`config.mk`:
```
export PLATFORM = asap7
export DESIGN_NAME = issue_scoreboard
export DESIGN_NICKNAME = d
export VERILOG_FILES = /design/src/rtl/issue_scoreboard.sv
export SDC_FILE = /design/constraint.sdc
export NUM_CORES = 1
export LEC_CHECK = 0
export BUFFER_PORTS_ARGS = -buffer_cell BUFx2_ASAP7_75t_R
export CORE_MARGIN = 1.5
export CORE_UTILIZATION = 50
export CORNER = TC
export DETAILED_ROUTE_END_ITERATION = 7
export GPL_TIMING_DRIVEN = 0
export MAX_ROUTING_LAYER = M5
export PLACE_DENSITY = 0.68
export SETUP_SLACK_MARGIN = 2.0
export SLEW_MARGIN = 20
export SYNTH_ARGS = -nofsm -noshare
export SYNTH_HDL_FRONTEND = slang
export SYNTH_SLANG_ARGS = --single-unit
export TNS_END_PERCENT = 5
```
`constraint.sdc`:
```
# times in ps, capacitances in fF
create_clock -name clk_i -period 940 [get_ports clk_i]
set_input_delay 188 -clock clk_i [delete_from_list [all_inputs] [get_ports clk_i]]
set_output_delay 188 -clock clk_i [all_outputs]
set_load 1 [all_outputs]
```
`src/rtl/issue_scoreboard.sv`:
```
// Issue-stage hazard controller: tracks outstanding load write-backs and gates decode->execute flow control.
// Optional stall-cycle counter built only when ISSUE_SCOREBOARD_STALL_CNT_EN is defined.
`ifndef ZONE_RANGE
`define ZONE_RANGE 1:0
`endif
`ifndef ZONE_LOADQ
`define ZONE_LOADQ 2'd1
`endif

module issue_scoreboard #(
   parameter int C_LOADQ_DEPTH = 4
) (
   input  logic              clk_i,
   input  logic              resetb_i,
   input  logic              flush_i,
   input  logic              ids_valid_i,
   output logic              ids_ready_o,
   input  logic              ins_err_i,
   input  logic [4:0]        regd_addr_i,
   input  logic              regs1_rd_i,
   input  logic [4:0]        regs1_addr_i,
   input  logic              regs2_rd_i,
   input  logic [4:0]        regs2_addr_i,
   input  logic [`ZONE_RANGE] zone_i,
   input  logic              csr_rd_i,
   input  logic              csr_wr_i,
   output logic              exs_valid_o,
   input  logic              exs_ready_i,
   input  logic              serial_done_i,
   input  logic              lq_wb_valid_i,
   input  logic [4:0]        lq_wb_addr_i,
   output logic [31:0]       stall_cnt_o
);

   typedef enum logic [1:0] {S_RUN, S_DRAIN, S_SERIAL} state_t;

   localparam logic [3:0] DEPTH = 4'(C_LOADQ_DEPTH);

   state_t      state, state_next;
   logic [31:0] sb, sb_eff, wb_mask, set_mask;
   logic [3:0]  cnt, cnt_eff;
   logic        is_load, serial, wb_hit, hazard, issue_ok, fire, set_hit;

   assign is_load = (zone_i == `ZONE_LOADQ) & ~ins_err_i;
   assign serial  = csr_rd_i | csr_wr_i | ins_err_i;

   // sb[0] is never set, so write-backs to x0 or idle registers never hit
   assign wb_hit  = lq_wb_valid_i & sb[lq_wb_addr_i];
   assign wb_mask = wb_hit ? (32'd1 << lq_wb_addr_i) : 32'd0;
   assign sb_eff  = sb & ~wb_mask;
   assign cnt_eff = cnt - {3'd0, wb_hit};

   assign hazard = (regs1_rd_i & sb_eff[regs1_addr_i])
                 | (regs2_rd_i & sb_eff[regs2_addr_i])
                 | (is_load & sb_eff[regd_addr_i])
                 | (is_load & (cnt_eff == DEPTH));

   assign issue_ok = ids_valid_i & ~hazard & ~flush_i;

   always_comb begin
      state_next  = state;
      exs_valid_o = 1'b0;
      ids_ready_o = 1'b0;
      if (resetb_i) begin
         case (state)
            S_RUN: begin
               if (ids_valid_i & serial & (cnt_eff != 4'd0)) begin
                  ids_ready_o = flush_i;
                  state_next  = S_DRAIN;
               end else begin
                  exs_valid_o = issue_ok;
                  ids_ready_o = (exs_ready_i & ~hazard) | flush_i;
                  if (ids_valid_i & serial & issue_ok & exs_ready_i)
                     state_next = S_SERIAL;
               end
            end
            S_DRAIN: begin
               ids_ready_o = flush_i;
               if (cnt_eff == 4'd0) state_next = S_RUN;
            end
            S_SERIAL: begin
               ids_ready_o = flush_i;
               if (serial_done_i) state_next = S_RUN;
            end
            default: state_next = S_RUN;
         endcase
         if (flush_i) state_next = S_RUN;
      end
   end

   // loads with rd == x0 never write back, so they are not tracked
   assign fire     = exs_valid_o & exs_ready_i;
   assign set_hit  = fire & is_load & (regd_addr_i != 5'd0);
   assign set_mask = set_hit ? (32'd1 << regd_addr_i) : 32'd0;

   always_ff @(posedge clk_i or negedge resetb_i) begin
      if (!resetb_i) begin
         state <= S_RUN;
         sb    <= 32'd0;
         cnt   <= 4'd0;
      end else begin
         state <= state_next;
         sb    <= sb_eff | set_mask;
         cnt   <= cnt_eff + {3'd0, set_hit};
      end
   end

`ifdef ISSUE_SCOREBOARD_STALL_CNT_EN
   logic [31:0] stall_cnt;

   always_ff @(posedge clk_i or negedge resetb_i) begin
      if (!resetb_i)
         stall_cnt <= 32'd0;
      else if (ids_valid_i & ~ids_ready_o & ~flush_i)
         stall_cnt <= stall_cnt + 32'd1;
   end

   assign stall_cnt_o = stall_cnt;
`else
   assign stall_cnt_o = 32'd0;
`endif

endmodule

```
==> results of run 1 <==
per-layer routing:
metal / track usage / vias up / wire length (µm)
M2: 0.2617 / 3082 / 699
M7: - / - / 0
M5: 0.03450 / 0 / 85
M4: 0.02704 / 69 / 239
M3: 0.2061 / 477 / 860
M6: - / 0 / 0
M1: - / 2069 / -
area by class of cell:
type                    instances  area share
flip-flops and latches         38      0.1942
multi-input cells             383      0.5861
repair buffers                 26     0.02555
clock buffers                   7     0.01199
clock inverters                 1    0.001179
tie cells                      70     0.04127
inverters                      51     0.03105
well taps                      84     0.03302
plain buffers                  62     0.07567
power by group:
group          switching [mW]  leakage, nW  internal [mW]
logic                  0.0565         43.4         0.0527
registers              0.0167         6.90         0.0603
clock network          0.0174         1.24         0.0181
sequential cells by signal (all words and copies together), names as in the netlist:
signal,cells
cnt,4
state,2
sb,32
critical path: stages:
cell	delay, ps
BUFx2	23
BUFx2	38
AND2x4	34
AO221x2	40
AO22x2	29
BUFx6f	22
BUFx12f	22
AO21x1	33
AO22x1	32
OR3x1	31
AOI221x1	35
AOI211x1	41
AND5x1	46
OA21x2	23
BUFx2	20
cell usage in the layout, fill, tap and decap left out, types with 2 or more instances in the layout:
cell          n
OR4x1         3
AO221x1      17
NOR2x1       13
NAND3x1       3
AND4x1       19
AOI221x1      6
AO211x2       3
AO21x2        4
AOI21x1      19
AO22x2        2
TIELOx1      32
DFFASRHQNx1  38
AO22x1       12
NAND2x1      26
AO31x2       13
BUFx4         5
OR2x2        12
OAI21x1      16
BUFx2        77
OR3x1        20
AO32x1        4
OA21x2       10
BUFx3         3
AOI211x1     12
AOI22x1       2
AND3x1       25
OA31x2        2
OA211x2      15
OAI22x1       2
AO21x1       62
AND2x2       40
BUFx12f       4
AND4x2        2
AND2x4        2
TIEHIx1      38
NOR3x1        2
XNOR2x2       3
INVx1        49
OA22x2        2
BUFx6f        4
kinds of logic (layout without fill, tap and decap cells):
logic type | count (synthesis) | in the layout | synth area share
DFF | 38 | 38 | 0.2186
xor gates and xnor gates | 4 | 4 | 0.009958
other | 2 | 70 | 0.001328
buffers and inverters | 113 | 147 | 0.1202
AOI/OAI and AO/OA | 207 | 207 | 0.4025
and+or+nand+nor | 172 | 172 | 0.2474
metrics by stage:
| step | std cells | hold WS (ps) |
|---|---|---|
| floorplan | 604 | 71.82 |
| global placement | 714 | 77.59 |
| detailed placement | 714 | 78.17 |
| CTS | 722 | 78.23 |
| global route | 722 | 81.50 |
| finish | 722 | 78.86 |
worst max path at each step:
stage                     cells past startpoint             from  slack (ps)           to
after floorplan                              14  lq_wb_addr_i[3]         174  ids_ready_o
after global placement                       15  lq_wb_addr_i[1]         100  ids_ready_o
after detailed placement                     15  lq_wb_addr_i[1]          97  ids_ready_o
after CTS                                    15  lq_wb_addr_i[1]          97  ids_ready_o
after global routing                         15  lq_wb_addr_i[1]          77  ids_ready_o
final                                        15  lq_wb_addr_i[1]          87  ids_ready_o
==> reports/metrics.yaml, run 1 <==
drc_errors: 0
gp_congestion: 0.7025
yosysWarnings: 1
hold_depth: 2
ios: 68
cts-buffers-inserted: 5
cts_tree: "built"
vias: 5697
wl_per_cell_um: 2.609
syn_area_um2: 65.89
place_worst_setup_slack_ps: 97.07
core_region_area_um2: 129.8
antennaDiodeCount: 0
fp.dieW_um: 14.48
cts-root-buf: "BUFx4"
min-delay-start: "sb[30]"
initial_utilization: 0.5075
reg2reg_depth: 13
worstPathMaxFanout: 10
synth_area_leaders: "DFFASRHQNx1, AO21x1, BUFx2"
power_uw: 221.8
place_area_um2: 73.21
ant_nets: 0
tightestPinTransition_ps: 212.1
fmax_ghz: 1.172
synth-seq-cells: 38
crit_arrival_ps: 665
num-nets-final: 671
drt_pass1_iterations: 4
finalCritPeriodShare: 0.9078
status: "finished clean"
fin_skew_ps: 4.560
grt_setup_unrepaired: "false"
yosysSeqAreaShare: 0.2186
crit_path_start_kind: "primary input"
post_cts_resized: 0
reg2reg_to: "sb[3]"
hold_end: "sb[30]"
path_clk_slew_ps: 24
fin_tns_setup_ps: 0
synth_top_area_share: 0.2186
power_density_mw_per_mm2: 2989
netlist_instances: 536
clk_path_buf_depth: 2
irDropWorstVdd_mv: 1.206
drive_gt1_frac: 0.3370
max-slew-margin-rel: 0.3371
grt_max_degree: 43
grt_first_pass_wirelength_mm: 2.848
grtUsageTotal: 0.1414
rrSetupSlack_ps: 411
portBuffers: 26
die-area_um2: 209.6
min_period_ps: 853.3
drt_iter0_markers: 124
p_leak_nw: 51.56
cp.required_ps: 752
multi_input_area_um2: 43.48
postLayoutCoreUtil: 0.5714
setup_ws_ps: 86.68
hold_buffers: 0
row_count: 42
h-tree-depth: 2
drv_slew: 0
grt_overflow: 0
cap_violations: 0
hold_viol: 0
avgSynthCellArea_um2: 0.1229
fp.dieH_um: 14.48
cp-end-kind: "output pin"
design_area_um2: 74.18
regArea_um2: 14.41
worstSetupPathType: "primary input to output pin"
syn2layout_area_growth_pct: 12.59
synth_top_area_cell: "DFFASRHQNx1"
hold_class: "register to register"
hpwl_mm: 1.484
yosysMostFrequentCell: "AO21x1"
grt_pass1_vias: 5088
yosys-top-cells-count: "AO21x1, BUFx2, INVx1"
synthArstFlopShare: 1.000
r2r-start: "sb[29]"
via_per_inst: 7.891
synth_ff_type: "DFFASRHQNx1"
setup_viol_count_final: 0
routed_wl_mm: 1.884
n_fill_cell: 708
postCtsSetupBuffers: 0
yosys.cell_types.count: 51
clkLatencyLatePin_ps: 59
clock_sinks: 38
(Power assumes the default switching activity.)
==> inputs of run 2 (changes only) <==
--- a/config.mk
+++ b/config.mk
@@ -12,7 +12,7 @@
 export DETAILED_ROUTE_END_ITERATION = 7
 export GPL_TIMING_DRIVEN = 0
 export MAX_ROUTING_LAYER = M5
-export PLACE_DENSITY = 0.68
+export PLACE_DENSITY = 0.72
 export SETUP_SLACK_MARGIN = 2.0
 export SLEW_MARGIN = 20
 export SYNTH_ARGS = -nofsm -noshare
==> constraint.sdc (replaced) <==
# times in ps, capacitances in fF
create_clock -name clk_i -period 940 [get_ports clk_i]
set_input_delay 94 -clock clk_i [delete_from_list [all_inputs] [get_ports clk_i]]
set_output_delay 94 -clock clk_i [all_outputs]
set_load 1 [all_outputs]
==> reports/metrics.yaml, run 2 (same netlist as run 1, synthesis figures left out) <==
drive_gt1_frac: 0.3370  # unchanged
core_region_area_um2: 129.8  # unchanged
worstSetupPathType: "primary input to output pin"
biggestRegsByFlops: "sb x32, cnt x4, state x2"
place_worst_setup_slack_ps: 281.6  # +184.6 ps
num-nets-final: 671  # unchanged
drt_iter0_markers: 129  # +4.0%
grt_first_pass_wirelength_mm: 2.851  # +0.11%
antennaDiodeCount: 0  # unchanged
slowest_delay_ps: 45  # about the same
die-area_um2: 209.6  # unchanged
grt_max_degree: 43  # unchanged
power_density_mw_per_mm2: 2928  # -2.1%
setup_viol_count_final: 0  # unchanged
crit_arrival_ps: 578  # -88 ps
irDropWorstVdd_mv: 1.087  # -9.9%
post_cts_resized: 0  # unchanged
worstPathMaxFanout: 10  # unchanged
routed_wl_mm: 1.904  # +1.1%
ios: 68  # unchanged
cts-root-buf: "BUFx4"
fp.dieH_um: 14.48  # unchanged
clk_path_buf_depth: 2  # unchanged
drc_errors: 0  # unchanged
regMostFlops: "sb"
gp_congestion: 0.7023  # about the same
clock_sinks: 38  # unchanged
initial_utilization: 0.5075  # unchanged
crit_slowest_cell: "AND5x1"
critPathTopFamily: "compound AO/OA/AOI/OAI gates"
drt_pass1_iterations: 4  # unchanged
min_period_ps: 671.8  # -181.5 ps
cp.required_ps: 846  # +94 ps
setup_ws_ps: 268.2  # +181.5 ps
cp-end-kind: "output pin"
path_clk_slew_ps: 26  # +2 ps
hold_viol: 0  # unchanged
design_area_um2: 73.95  # -0.31%
power_uw: 216.5  # -2.4%
fin_skew_ps: 4.096  # -0.4634 ps
hold_buffers: 0  # unchanged
tightestPinTransition_ps: 194.2  # -17.94 ps
via_per_inst: 8.075  # +2.3%
grt_setup_unrepaired: "false"
cp_cell_sequence: "BUFx2 > BUFx2 > AND2x4 > AO221x2 > AO22x2 > BUFx6f > BUFx12f > AO21x1 > AO22x1 > OR3x1 > AOI221x1 > AOI211x1 > AND5x1 > OA21x2 > BUFx2"
cap_violations: 0  # unchanged
h-tree-depth: 2  # unchanged
vias: 5830  # +2.3%
cts_tree: "built"
largest_reg_flops: 32  # unchanged
critPathMostFrequentCell: "BUFx2"
crit_path_start_kind: "primary input"
grt_pass1_vias: 5083  # -0.098%
portBuffers: 26  # unchanged
hold_class: "primary input to async pin"
p_leak_nw: 51.16  # -0.78%
dp_cells: 714  # unchanged
clkLatencyLatePin_ps: 59  # about the same
ant_nets: 0  # unchanged
fp.dieW_um: 14.48  # unchanged
postCtsSetupBuffers: 0  # unchanged
syn2layout_area_growth_pct: 12.24
path_buf_inv: 5  # unchanged
fmax_ghz: 1.489  # +27%
drv_slew: 0  # unchanged
wl_per_cell_um: 2.637  # +1.1%
grtUsageTotal: 0.1411  # -0.0002959
finalCritPeriodShare: 0.7147  # -0.1931
status: "finished clean"
cts-buffers-inserted: 5  # unchanged
max-slew-margin-rel: 0.3931  # +0.05607
final_common_cell: "BUFx2"
hpwl_mm: 1.508  # +1.6%
place_area_um2: 73.21  # unchanged
fin_cells: 722  # unchanged
fin_tns_setup_ps: 0  # unchanged
row_count: 42  # unchanged
layout_common_cells: "BUFx2, AO21x1, INVx1"
grt_overflow: 0  # unchanged
-- run 2: cell count changes in the layout (fill, tap and decap cells not counted), sizes merged --
| cell | delta |
|---|---|
| INV | +1 |
| BUF | -1 |
-- run 2: final timing paths --
check / slack [ps] / from / cells after the start / end
max reg2reg: 412 / sb[29] / 13 / sb[3]
min: 67 / resetb_i / 1 / sb[30]
max in group asynchronous: 831 / resetb_i / 1 / sb[23]
min in group clk_i: 69 / regd_addr_i[4] / 3 / sb[8]
min reg2reg: 81 / sb[30] / 2 / sb[30]
max: 268 / lq_wb_addr_i[1] / 15 / ids_ready_o
-- run 2: metrics by stage --
stage	hold slack, ps	utilization
after CTS	68.10	0.5696
after global routing	69.24	0.5696
after floorplan	71.82	-
after detailed placement	81.33	0.5639
after global placement	79.69	0.5639
final	66.83	0.5696
-- run 2: report_power, final --
group	internal (mW)	switching (mW)	total, mW
logic	0.0527	0.0566	0.109
clock network	0.0117	0.0184	0.0301
registers	0.0602	0.0169	0.0771
total	0.125	0.0919	0.217
-- run 2: metal layers --
layer  track usage  vias to the layer above  routed length (µm)
M6               -                        0                   0
M4         0.02873                       78                 261
M5         0.02845                        0                  71
M2          0.2529                     3128                 659
M3          0.2161                      556                 912
M1               -                     2068                   -
M7               -                        -                   0
-- run 2: layout make-up --
cell class,count,area [µm²]
buffer,62,5.613
clock buffer,6,0.5832
clock inverter,2,0.1604
fill,739,55.87
inverter,51,2.304
multi-input combinational,383,43.48
sequential,38,14.41
tap,84,2.449
tie,70,3.062
timing repair buffer,26,1.895
-- run 2: worst reg2reg max path, stage by stage, from the launching register on --
cell and delay [ps]:
DFFASRHQNx1 79, AND2x2 34, AOI21x1 12, AO221x1 27, BUFx3 26, AND5x2 55
AO21x1 41, OA211x2 34, AOI211x1 10, OA211x2 44, AOI211x1 45, AND3x2 50
BUFx6f 28, AO31x2 26
==> inputs of run 3 (changes only) <==
--- a/config.mk
+++ b/config.mk
@@ -5,6 +5,7 @@
 export SDC_FILE = /design/constraint.sdc
 export NUM_CORES = 1
 export LEC_CHECK = 0
+export ABC_AREA = 1
 export BUFFER_PORTS_ARGS = -buffer_cell BUFx2_ASAP7_75t_R
 export CORE_MARGIN = 1.5
 export CORE_UTILIZATION = 50
==> constraint.sdc (replaced) <==
# times in ps, capacitances in fF
create_clock -name clk_i -period 670 [get_ports clk_i]
set_input_delay 67 -clock clk_i [delete_from_list [all_inputs] [get_ports clk_i]]
set_output_delay 67 -clock clk_i [all_outputs]
set_load 1 [all_outputs]
==> reports/metrics.yaml, run 3 <==
gp_congestion: 0.6610  # -5.9%
num-nets-final: 757  # +13%
netlist_instances: 622  # +16%
grt_max_degree: 42  # -2.3%
synth_top_area_cell: "DFFASRHQNx1"
regMostFlops: "sb"
fp.dieH_um: 14.73  # +1.7%
design_area_um2: 77.01  # +4.1%
fp.dieW_um: 14.73  # +1.7%
fin_skew_ps: 3.664  # -0.4321 ps
synth-seq-cells: 38  # unchanged
worstSetupPathType: "register to output pin"
ant_nets: 0  # unchanged
yosys.cell_types.count: 35  # -31%
clock_sinks: 38  # unchanged
cp-end-kind: "output pin"
antennaDiodeCount: 0  # unchanged
h-tree-depth: 2  # unchanged
hpwl_mm: 1.410  # -6.5%
setup_viol_count_final: 0  # unchanged
tightestPinTransition_ps: 181.8  # -12.38 ps
clkLatencyLatePin_ps: 57  # -2 ps
grtUsageTotal: 0.1215  # -0.01959
irDropWorstVdd_mv: 1.109  # +2.1%
power_density_mw_per_mm2: 2336  # -20%
min_period_ps: 635.4
vias: 5618  # -3.6%
drt_pass1_iterations: 4  # unchanged
row_count: 43  # +2.4%
drive_gt1_frac: 0.2030  # -0.1340
grt_pass1_vias: 5246  # +3.2%
cap_violations: 0  # unchanged
max-slew-margin-rel: 0.4318  # +0.03868
largest_reg_flops: 32  # unchanged
final_common_cell: "OAI21x1"
power_uw: 179.9  # -17%
drv_slew: 0  # unchanged
ios: 68  # unchanged
crit_path_start_kind: "register"
layout_common_cells: "OAI21x1, BUFx2, INVx1"
syn2layout_area_growth_pct: 11.93
post_cts_resized: 0  # unchanged
drt_iter0_markers: 107  # -17%
path_clk_slew_ps: 23  # -3 ps
yosysWarnings: 1  # unchanged
p_leak_nw: 56.03  # +9.5%
fmax_ghz: 1.574
crit_arrival_ps: 568  # -9 ps
die-area_um2: 217.0  # +3.5%
avgSynthCellArea_um2: 0.1106  # -10%
clk_path_buf_depth: 2  # unchanged
hold_slack_ps: 39.71  # -27.12 ps
synth_top_area_share: 0.2094  # -0.009266
hold_buffers: 0  # unchanged
core_region_area_um2: 136.0  # +4.8%
routed_wl_mm: 1.643  # -14%
yosys-top-cells-count: "OAI21x1, INVx1, NOR2x1"
wl_per_cell_um: 2.028  # -23%
initial_utilization: 0.5057  # -0.001792
grt_setup_unrepaired: "false"
n_fill_cell: 798  # +8.0%
worstPathMaxFanout: 10  # unchanged
postLayoutCoreUtil: 0.5661  # -0.003562
grt_overflow: 0  # unchanged
postCtsSetupBuffers: 0  # unchanged
grt_first_pass_wirelength_mm: 2.592  # -9.1%
cts-buffers-inserted: 5  # unchanged
drc_errors: 0  # unchanged
biggestRegsByFlops: "sb x32, cnt x4, state x2"
synth_area_leaders: "DFFASRHQNx1, OAI21x1, NOR2x1"
via_per_inst: 6.936  # -14%
cts_tree: "built"
portBuffers: 26  # unchanged
cts-root-buf: "BUFx4"
hold_viol: 0  # unchanged
finalCritPeriodShare: 0.9483
place_area_um2: 76.18  # +4.1%
syn_area_um2: 68.80  # +4.4%
cp.required_ps: 603  # -243 ps
fin_tns_setup_ps: 0  # unchanged
synthArstFlopShare: 1.000  # unchanged
synth_ff_type: "DFFASRHQNx1"
yosysMostFrequentCell: "OAI21x1"
status: "finished clean"
yosysSeqAreaShare: 0.2094  # -0.009266
hold_class: "primary input to async pin"
-- run 3: cell types whose count changed after synthesis, moves of 14 or more --
| cell | delta |
|---|---|
| AO21x1 | -52 |
| OR4x1 | +27 |
| AOI21x1 | +34 |
| OA211x2 | -14 |
| NOR2x1 | +58 |
| OAI21x1 | +105 |
| AND2x2 | -26 |
| AO221x1 | -17 |
| INVx1 | +36 |
| AND4x1 | -17 |
-- run 3: path summary, 6_finish.rpt --
kind	startpoint	to	slack, ps	depth (start not counted)
min in group clk_i	regd_addr_i[2]	sb[1]	49	3
max in group asynchronous	resetb_i	sb[7]	591	1
worst max-delay path	sb[12]	ids_ready_o	35	19
worst min register to register	sb[0]	sb[0]	70	1
worst max register to register	sb[12]	cnt[3]	123	19
worst min-delay path	resetb_i	sb[24]	40	1
-- run 3: final cells by class --
cell class | instances | area [µm²] | area share
clock buffer | 6 | 0.6853 | 0.008898
buffer | 72 | 5.803 | 0.07535
timing repair buffer | 26 | 1.895 | 0.02461
clock inverter | 2 | 0.1458 | 0.001893
inverter | 88 | 3.893 | 0.05055
multi-input combinational | 422 | 44.61 | 0.5793
tie | 70 | 3.062 | 0.03976
sequential | 38 | 14.41 | 0.1870
tap | 86 | 2.508 | 0.03256
-- run 3: report_power, final --
group	switching, mW	internal (mW)	leakage, nW
clock	0.0236	0.0197	0.989
sequential	0.00545	0.0487	5.66
combinational	0.0504	0.0319	49.4
-- run 3: cell families after synthesis --
| family | count (synthesis) | synth area share |
|---|---|---|
| simple gates | 212 | 0.2895 |
| compound gates | 204 | 0.3450 |
| buf+inv | 160 | 0.1409 |
| flops | 38 | 0.2094 |
| xor+xnor | 6 | 0.01399 |
| other cells | 2 | 0.001271 |
-- run 3: worst max-delay path: stages (launching register included) --
cell and delay (ps):
DFFASRHQNx1 76, NOR2x1 20, OAI21x1 17, AOI21x1 14, OAI21x1 18, AOI21x1 32, OAI21x1 43, BUFx3 42
OAI21x1 30, OAI21x1 21, NOR2x1 15, OAI21x1 15, NOR2x1 14, OAI21x1 15, NAND2x1 11, OAI21x1 29
NOR2x1 16, AO21x1 23, OA211x2 34, BUFx2 22
-- run 3: through the flow --
stage / setup WS (ps) / std cells
2_1_floorplan: 140.5 / 690
3_3_place_gp: 51.37 / 802
3_5_place_dp: 44.61 / 802
4_1_cts: 34.38 / 810
5_1_grt: 7.995 / 810
6_report: 34.64 / 810
-- run 3: routing by layer --
layer / global-route usage / up-vias / routed length (µm)
M7: - / - / 0
M6: - / 0 / 0
M5: 0.02051 / 0 / 55
M2: 0.2168 / 2951 / 611
M4: 0.01864 / 48 / 169
M3: 0.1945 / 449 / 806
M1: - / 2170 / -
